[src/rtl/pipe_advance_ctrl.sv]
// pipe_advance_ctrl
//   Pipeline front-end control. Owns the fetch PC and the ID/EX/MEM/WB
//   instruction registers with their R/I-type flags, inserts a bubble into
//   EX while ID is stalled, squashes IF/ID on a taken branch, counts
//   stalled cycles (saturating) and raises a sticky watchdog error after
//   MAX_STALL consecutive stalled cycles.
// Ports
//   clk                       rising-edge clock
//   reset                     synchronous reset, active low
//   stall                     1 = advance, 0 = hold ID (from the stall unit)
//   imem_valid, imem_data     fetched instruction at pc
//   branch_taken/_target      redirect fetch, squash IF/ID
//   pc                        current fetch address
//   IRD/IREX/IRMEM/IRWB       per-stage instruction (0 = NOP)
//   is_r_type_*, is_i_type_*  per-stage decode flags
//   stall_cycles              saturating stalled-cycle count
//   wdog_err                  sticky watchdog error
// Every output comes straight from a flop, so the stall unit cannot
// close a combinational loop through this block.
module pipe_advance_ctrl #(
  parameter logic [31:0] RESET_PC  = 32'h0000_0000,
  parameter int          CNT_W     = 16,
  parameter int          MAX_STALL = 8
) (
  input  logic             clk,
  input  logic             reset,
  input  logic             stall,
  input  logic             imem_valid,
  input  logic [31:0]      imem_data,
  input  logic             branch_taken,
  input  logic [31:0]      branch_target,
  output logic [31:0]      pc,
  output logic [31:0]      IRD,
  output logic [31:0]      IREX,
  output logic [31:0]      IRMEM,
  output logic [31:0]      IRWB,
  output logic             is_r_type_ID,
  output logic             is_r_type_EXE,
  output logic             is_r_type_MEM,
  output logic             is_r_type_WB,
  output logic             is_i_type_ID,
  output logic             is_i_type_EXE,
  output logic             is_i_type_MEM,
  output logic             is_i_type_WB,
  output logic [CNT_W-1:0] stall_cycles,
  output logic             wdog_err
);

  localparam int CW = $clog2(MAX_STALL + 1);
  localparam logic [CW-1:0] CONSEC_MAX = CW'(MAX_STALL);

  // Stage index 0..3 = ID, EX, MEM, WB
  logic [31:0]      pc_q, pc_d;
  logic [31:0]      ir_q [0:3];
  logic [31:0]      ir_d [0:3];
  logic [3:0]       r_q, r_d;
  logic [3:0]       i_q, i_d;
  logic [CNT_W-1:0] sc_q, sc_d;
  logic [CW-1:0]    consec_q, consec_d;
  logic             wdog_q, wdog_d;

  logic [5:0] fetch_op;
  logic       fetch_r, fetch_i;

  // Decode happens only once, on entry to ID; flags then travel with the IR.
  assign fetch_op = imem_data[31:26];
  assign fetch_r  = (fetch_op == 6'h00) && (imem_data != 32'h0);
  assign fetch_i  = (fetch_op != 6'h00) && (fetch_op != 6'h02) && (fetch_op != 6'h03);

  always_comb begin
    pc_d     = pc_q;
    ir_d     = ir_q;
    r_d      = r_q;
    i_d      = i_q;
    sc_d     = sc_q;
    consec_d = consec_q;
    wdog_d   = wdog_q;

    // MEM and WB always move forward, whatever happens upstream.
    ir_d[3] = ir_q[2];
    ir_d[2] = ir_q[1];
    r_d[3]  = r_q[2];
    r_d[2]  = r_q[1];
    i_d[3]  = i_q[2];
    i_d[2]  = i_q[1];

    if (branch_taken) begin
      // Squash whatever sits in IF/ID; a redirect is not a stall.
      pc_d     = branch_target;
      ir_d[0]  = 32'h0;
      ir_d[1]  = 32'h0;
      r_d[1:0] = 2'b00;
      i_d[1:0] = 2'b00;
      consec_d = '0;
    end else if (!stall) begin
      // ID holds, EX receives a bubble.
      ir_d[1] = 32'h0;
      r_d[1]  = 1'b0;
      i_d[1]  = 1'b0;
      if (sc_q != {CNT_W{1'b1}}) sc_d = sc_q + 1'b1;
      if (consec_q != CONSEC_MAX) consec_d = consec_q + 1'b1;
      if (consec_d == CONSEC_MAX) wdog_d = 1'b1;
    end else begin
      ir_d[1] = ir_q[0];
      r_d[1]  = r_q[0];
      i_d[1]  = i_q[0];
      consec_d = '0;
      if (imem_valid) begin
        pc_d    = pc_q + 32'd4;
        ir_d[0] = imem_data;
        r_d[0]  = fetch_r;
        i_d[0]  = fetch_i;
      end else begin
        ir_d[0] = 32'h0;
        r_d[0]  = 1'b0;
        i_d[0]  = 1'b0;
      end
    end
  end

  always_ff @(posedge clk) begin
    if (!reset) begin
      pc_q     <= RESET_PC;
      ir_q[0]  <= 32'h0;
      ir_q[1]  <= 32'h0;
      ir_q[2]  <= 32'h0;
      ir_q[3]  <= 32'h0;
      r_q      <= '0;
      i_q      <= '0;
      sc_q     <= '0;
      consec_q <= '0;
      wdog_q   <= 1'b0;
    end else begin
      pc_q     <= pc_d;
      ir_q     <= ir_d;
      r_q      <= r_d;
      i_q      <= i_d;
      sc_q     <= sc_d;
      consec_q <= consec_d;
      wdog_q   <= wdog_d;
    end
  end

  assign pc            = pc_q;
  assign IRD           = ir_q[0];
  assign IREX          = ir_q[1];
  assign IRMEM         = ir_q[2];
  assign IRWB          = ir_q[3];
  assign is_r_type_ID  = r_q[0];
  assign is_r_type_EXE = r_q[1];
  assign is_r_type_MEM = r_q[2];
  assign is_r_type_WB  = r_q[3];
  assign is_i_type_ID  = i_q[0];
  assign is_i_type_EXE = i_q[1];
  assign is_i_type_MEM = i_q[2];
  assign is_i_type_WB  = i_q[3];
  assign stall_cycles  = sc_q;
  assign wdog_err      = wdog_q;

endmodule

[config.mk]
export PLATFORM = ihp-sg13g2
export DESIGN_NAME = pipe_advance_ctrl
export DESIGN_NICKNAME = d
export VERILOG_FILES = /design/src/rtl/pipe_advance_ctrl.sv
export SDC_FILE = /design/constraint.sdc
export NUM_CORES = 1
export LEC_CHECK = 0
export BUFFER_PORTS_ARGS = -buffer_cell sg13g2_buf_2
export CAP_MARGIN = 20
export CORE_ASPECT_RATIO = 0.6
export CORE_MARGIN = 20
export CORE_UTILIZATION = 52
export DETAILED_ROUTE_END_ITERATION = 8
export PLACE_DENSITY = 0.82
export SYNTH_ARGS = -nofsm -noshare
export SYNTH_HDL_FRONTEND = slang
export SYNTH_SLANG_ARGS = --single-unit
[constraint.sdc]
create_clock -name clk -period 1.62 [get_ports clk]
set_input_delay 0.324 -clock clk [delete_from_list [all_inputs] [get_ports clk]]
set_output_delay 0.324 -clock clk [all_outputs]
set_load 0.005 [all_outputs]
==> impl_metrics.json, run 1 <==
{
  "postCtsSetupBuffers": 0,
  "taps": 0,
  "critPathKind": "register to register",
  "port_buffers": 253,
  "cp.required_ns": 1.86,
  "setup_viol": 0,
  "grt_max_degree": 17,
  "drv_fanout": 1,
  "busiest_layer": "Metal2",
  "dp.cells": 1134,
  "slew_viol_final": 0,
  "numCtsBuffers": 49,
  "status": "complete, but fails checks",
  "syn_avg_cell_area_um2": 20.5,
  "grtUsagemetal3": 0.141,
  "cts_root_buf": "buf_8",
  "clk_path_buf_depth": 3,
  "slew-limit-headroom": 0.878,
  "die_height_um": 167,
  "die_w_um": 251,
  "crit_arrival_ns": 1.72,
  "clock_latency_ns": 0.37,
  "antenna_found_initial": 0,
  "grt_setup_unrepaired": "false",
  "fin_cells": 1186,
  "hpwl_mm": 25.5,
  "grt_util_all_layers": 0.0993,
  "ctsResizeCount": 0,
  "cap_violations": 0,
  "timing.final.crit_share": 0.914,
  "ys_seq_elements": 189,
  "design.portCount": 254,
  "start_util": 0.546,
  "antenna_left": 0,
  "drive_gt1_frac": 0.272,
  "grt.overflow.total": 0,
  "finalNetCount": 1254,
  "syn2layout_area_growth_pct": 38.0,
  "hp-class": "input pin to register",
  "n_fill_cell": 1073,
  "peakVddDrop_v": 0.00948,
  "totalWireLength_mm": 31.5,
  "period_minus_slack_ns": 1.48,
  "path_max_fanout": 7,
  "synthCells": 678,
  "drc": 0,
  "regArea_um2": 9260,
  "multi_input_area_um2": 4030,
  "grt_pass1_vias": 6241,
  "grt_pass1_wl_mm": 47.3,
  "ys_seq_area_frac": 0.665,
  "wire_per_inst_um": 26.6,
  "setup_tns_ns": 0,
  "power.leakage_nw": 526,
  "grtUsagemetal4": 0.000720,
  "use_metal2": 0.269,
  "power_density_nw_per_um2": 582,
  "skew_ns": 0.00999,
  "fin_util": 0.754,
  "start_kind": "register",
  "clkSlewWorstSetupHoldPaths_ns": 0.03,
  "cts_tree": "done",
  "clock_sinks": 189,
  "hold_buffers": 0,
  "clock.fmax_mhz": 675,
  "yosys_warnings": 1,
  "synth.distinct_cells": 30,
  "antenna_cells": 0,
  "drt-vias-per-instance": 5.11,
  "rows": 32,
  "setup.worst_path.end_class": "register",
  "drtIter0Drc": 322,
  "finalHoldViolCount": 0,
  "vias": 6065,
  "dieArea_um2": 41900,
  "gp_congestion": 0.528,
  "holdWs_ns": 0.136,
  "first_pass_iters": 4,
  "htree_levels": 5,
  "syn_area_um2": 13900,
  "violations": "max-fanout violations",
  "core_area_um2": 25500,
  "worst-slew-pin-transition_ns": 0.306
}
-- registers in the layout (all words and copies together) (netlist names) --
name / cells
IRD: 32
IREX: 32
IRMEM: 32
IRWB: 32
consec_q: 4
i_q: 4
pc: 32
r_q: 4
stall_cycles: 16
wdog_err: 1
-- final timing paths --
check | cells after the start | start | to | slack, ns
max reg2reg | 6 | pc[9] | pc[28] | 0.14
min reg2reg | 1 | IREX[12] | IRMEM[12] | 0.27
min | 3 | branch_target[0] | pc[0] | 0.14
max | 6 | pc[9] | pc[28] | 0.14
-- cells by family (layout without fill, tap and decap cells) --
group | after synthesis | after routing | synth area share
multiplexers | 9 | 9 | 0.0117
AND/OR/NAND/NOR | 263 | 263 | 0.177
AO/OA/AOI/OAI | 94 | 94 | 0.0653
flip-flops | 189 | 189 | 0.665
buffers and inverters | 88 | 408 | 0.0450
other | 1 | 189 | 0.000521
XOR/XNOR | 34 | 34 | 0.0354
-- critical path, stage by stage (launching register included) --
cell,delay (ns)
dfrbpq_1,0.24
nand4_1,0.27
nor4_2,0.26
buf_2,0.19
nand4_1,0.17
mux2_1,0.18
nor2_2,0.05
-- per-stage QoR --
stage	cell area (µm²)	worst slack [ns]	total power [W]
finish	19200	0.139	0.0112
global route	19200	0.0685	0.0115
global placement	17700	0.142	0.00686
floorplan	15300	0.273	0.00668
CTS	19200	0.157	0.0112
detailed placement	17700	0.0743	0.00687
-- power by group --
part	internal [W]	total, W	switching, W
clock network	0.00293	0.00434	0.00141
logic	0.000153	0.000373	0.000220
registers	0.00641	0.00646	0.0000524
-- cell usage after synthesis --
| library cell | instances | share of area |
|---|---|---|
| xnor2_1 | 21 | 0.022 |
| nor4_1 | 9 | 0.0070 |
| nor4_2 | 2 | 0.0031 |
| and3_1 | 5 | 0.0046 |
| and2_1 | 117 | 0.076 |
| nor2b_1 | 11 | 0.0072 |
| tiehi | 1 | 0.00052 |
| or4_1 | 2 | 0.0021 |
| o21ai_1 | 32 | 0.021 |
| nand2_1 | 17 | 0.0089 |
| inv_1 | 46 | 0.018 |
| a22oi_1 | 32 | 0.025 |
| buf_1 | 33 | 0.017 |
| nor3_2 | 1 | 0.0012 |
| or2_1 | 1 | 0.00065 |
| xor2_1 | 13 | 0.014 |
| mux2_1 | 9 | 0.012 |
| nor3_1 | 11 | 0.0072 |
| and4_1 | 7 | 0.0073 |
| buf_2 | 4 | 0.0026 |
| nand2b_1 | 1 | 0.00065 |
| nor2_1 | 38 | 0.020 |
| buf_8 | 3 | 0.0051 |
| buf_4 | 2 | 0.0021 |
| and4_2 | 1 | 0.0012 |
| nor2_2 | 8 | 0.0063 |
| nand3_1 | 10 | 0.0065 |
| a21oi_1 | 30 | 0.020 |
| dfrbpq_1 | 189 | 0.67 |
| nand4_1 | 22 | 0.017 |
-- per-layer routing --
layer   wire length, µm  share of wire
Metal2            18600           0.59
Metal3            12100           0.38
Metal4              793          0.025
Metal5                0              0
-- placed cells by master (no fill, tap or decap), types with 8 or more instances in the layout --
| cell | Yosys | routed |
|---|---|---|
| tiehi | 1 | 189 |
| xor2_1 | 13 | 13 |
| xnor2_1 | 21 | 21 |
| nor2_2 | 8 | 8 |
| buf_8 | 3 | 36 |
| a22oi_1 | 32 | 32 |
| buf_1 | 33 | 49 |
| nor2_1 | 38 | 38 |
| nand4_1 | 22 | 22 |
| a21oi_1 | 30 | 30 |
| buf_16 | 0 | 16 |
| nand3_1 | 10 | 10 |
| mux2_1 | 9 | 9 |
| nand2_1 | 17 | 17 |
| nor3_1 | 11 | 11 |
| nor2b_1 | 11 | 11 |
| inv_1 | 46 | 49 |
| dfrbpq_1 | 189 | 189 |
| nor4_1 | 9 | 9 |
| o21ai_1 | 32 | 32 |
| and2_1 | 117 | 117 |
| buf_2 | 4 | 256 |
-- layout make-up --
type | count | share of cell area
clock inverters | 3 | 0.000850
repair buffers | 310 | 0.145
clock buffers | 49 | 0.0783
tie cells | 189 | 0.0714
multi-input cells | 400 | 0.210
inverters | 46 | 0.0130
flip-flops and latches | 189 | 0.482
Power figures use the tool's default switching activity.
==> run 2: changes to the inputs <==
- ABC_AREA: default -> 1
- CORE_ASPECT_RATIO: 0.6 -> 0.8
==> impl_metrics.json, run 2 <==
{
  "wire_per_inst_um": 25.5,
  "cp.required_ns": 1.87,
  "grt_setup_unrepaired": "true",
  "grt_util_all_layers": 0.112,
  "finalNetCount": 1471,
  "die_w_um": 223,
  "clk_path_buf_depth": 3,
  "period_minus_slack_ns": 2.31,
  "yosysTopAreaCell": "dfrbpq_1",
  "antenna_cells": 0,
  "grt_max_degree": 17,
  "layout_commonest_cell": "buf_2",
  "status": "complete, but fails checks",
  "ys.flop_type": "dfrbpq_1",
  "core_area_um2": 25500,
  "antenna_found_initial": 0,
  "syn_avg_cell_area_um2": 18.0,
  "setup.worst_path.end_class": "register",
  "fin_cells": 1404,
  "path_delay_family": "simple AND/OR/NAND/NOR gates",
  "antenna_left": 0,
  "peakVddDrop_v": 0.0208,
  "design.portCount": 254,
  "numCtsBuffers": 49,
  "dp.cells": 1281,
  "slew_viol_final": 0,
  "dr_wl_metal4_mm": 1.65,
  "totalWireLength_mm": 35.8,
  "setup_viol": 31,
  "rows": 37,
  "finalHoldViolCount": 0,
  "power.leakage_nw": 474,
  "synthCells": 771,
  "slew-limit-headroom": 0.847,
  "violations": "max-fanout violations, negative setup slack",
  "grt_pass1_wl_mm": 52.1,
  "clock.fmax_mhz": 434,
  "drtIter0Drc": 409,
  "grt_pass1_vias": 7058,
  "grt.overflow.total": 0,
  "cp_slowest_cell": "dfrbpq_2",
  "clkSlewWorstSetupHoldPaths_ns": 0.03,
  "setup_ws_ns": -0.686,
  "hp-class": "input pin to register",
  "dieArea_um2": 41500,
  "final_cell_mix": "buf_2 (268), tiehi (189), dfrbpq_1 (186), buf_1 (156), inv_1 (125)",
  "power_density_nw_per_um2": 550,
  "p_total_w": 0.0112,
  "hpwl_mm": 25.9,
  "gp_congestion": 0.540,
  "drt-vias-per-instance": 5.08,
  "ys_seq_elements": 189,
  "timing.final.crit_share": 1.42,
  "vias": 7130,
  "drt-metal2-wl_mm": 20.3,
  "path_cells": "nand3_1 -> buf_2 -> nor3_2 -> nand4_1 -> buf_2 -> nor3_2 -> nand4_1 -> nor3_2 -> nand4_1 -> nor3_2 -> nand4_1 -> nor3_2 -> buf_1 -> buf_2 -> nand2_2 -> nand2b_1 -> nand3_1 -> a21oi_1",
  "drive_gt1_frac": 0.280,
  "taps": 0,
  "start_util": 0.545,
  "yosys.cell_count.top_type": "dfrbpq_1",
  "clock_latency_ns": 0.38,
  "critPathKind": "register to register",
  "clock_sinks": 189,
  "syn2layout_area_growth_pct": 46.9,
  "die_height_um": 186,
  "path_max_fanout": 4,
  "fin_util": 0.800,
  "worst-slew-pin-transition_ns": 0.385,
  "htree_levels": 5,
  "ys_seq_area_frac": 0.666,
  "yosys-top-cells-area": "dfrbpq_1 (67%), nand2_1 (6.0%), inv_1 (5.2%)",
  "first_pass_iters": 5,
  "slowest_delay_ns": 0.18,
  "yosys_warnings": 1,
  "drc": 0,
  "skew_ns": 0.0199,
  "cpMostUsedCell": "nor3_2",
  "cap_violations": 0,
  "port_buffers": 253,
  "yosysTopAreaCellShare": 0.666,
  "wl_metal3_mm": 13.8,
  "synth_common_cells": "dfrbpq_1 (189), inv_1 (132), nand2_1 (114)",
  "start_kind": "register",
  "crit_arrival_ns": 2.55,
  "syn_area_um2": 13900,
  "path_buf_inv": 4,
  "cts_tree": "done",
  "drv_fanout": 1,
  "cts_root_buf": "buf_8",
  "synth.distinct_cells": 27
}
## run 2: path summary, 6_finish.rpt
check | start | endpoint | slack [ns] | cells after the start
worst max-delay path | pc[2] | pc[28] | -0.69 | 18
worst min-delay path | branch_target[0] | pc[0] | 0.12 | 3
worst max register to register | pc[2] | pc[28] | -0.69 | 18
worst min register to register | IREX[9] | IRMEM[9] | 0.26 | 2
## run 2: area by class of cell
| cell class | count | area (µm²) |
|---|---|---|
| Clock buffer | 50 | 1510 |
| Clock inverter | 3 | 16.3 |
| Fill cell | 971 | 5090 |
| Inverter | 132 | 737 |
| Multi-Input combinational cell | 416 | 3910 |
| Sequential cell | 189 | 9260 |
| Tie cell | 189 | 1370 |
| Timing Repair Buffer | 425 | 3600 |
## run 2: worst reg2reg max path: stages (launching register included)
cell and delay [ns]:
dfrbpq_2 0.18, nand3_1 0.11, buf_2 0.11, nor3_2 0.08, nand4_1 0.10, buf_2 0.10, nor3_2 0.09, nand4_1 0.17
nor3_2 0.15, nand4_1 0.17, nor3_2 0.11, nand4_1 0.17, nor3_2 0.18, buf_1 0.11, buf_2 0.09, nand2_2 0.05
nand2b_1 0.05, nand3_1 0.09, a21oi_1 0.09
## run 2: kinds of logic after synthesis
logic type | Yosys count | share of synthesized area
AOI/OAI and AO/OA | 111 | 0.0795
xor gates and xnor gates | 3 | 0.00313
buffers and inverters | 165 | 0.0691
DFF | 189 | 0.666
other | 1 | 0.000522
and+or+nand+nor | 302 | 0.181
## run 2: per-layer routing
metal / global-route usage / part of all wire
Metal5: 0 / 0.0011
Metal4: 0.00559 / 0.046
Metal3: 0.157 / 0.39
Metal2: 0.302 / 0.57
## run 2: metrics by stage
stage	worst slack [ns]	instance area [µm²]	TNS, ns	hold WS, ns
2_1_floorplan	-0.677	15300	-5.33	0.259
6_report	-0.686	20400	-9.75	0.122
3_3_place_gp	-0.455	18100	-3.70	0.254
4_1_cts	-0.514	20300	-5.94	0.110
3_5_place_dp	-0.525	18100	-5.46	0.256
5_1_grt	-0.814	20400	-13.37	0.0775
## run 2: what timing repair did
| action | 4_1_cts | 5_1_grt |
|---|---|---|
| gates resized for setup | 45 | 29 |
| pin swaps | 24 | 12 |
| cloned | 0 | 0 |
| hold buffers | 0 | 0 |
| endpoints found under the setup margin | 27 | 35 |
| setup buffers | 71 | 15 |
## run 2: where the power goes
group / switching, W / internal, W
Sequential: 0.0000352 / 0.00641
Clock: 0.00143 / 0.00294
Combinational: 0.000262 / 0.000161
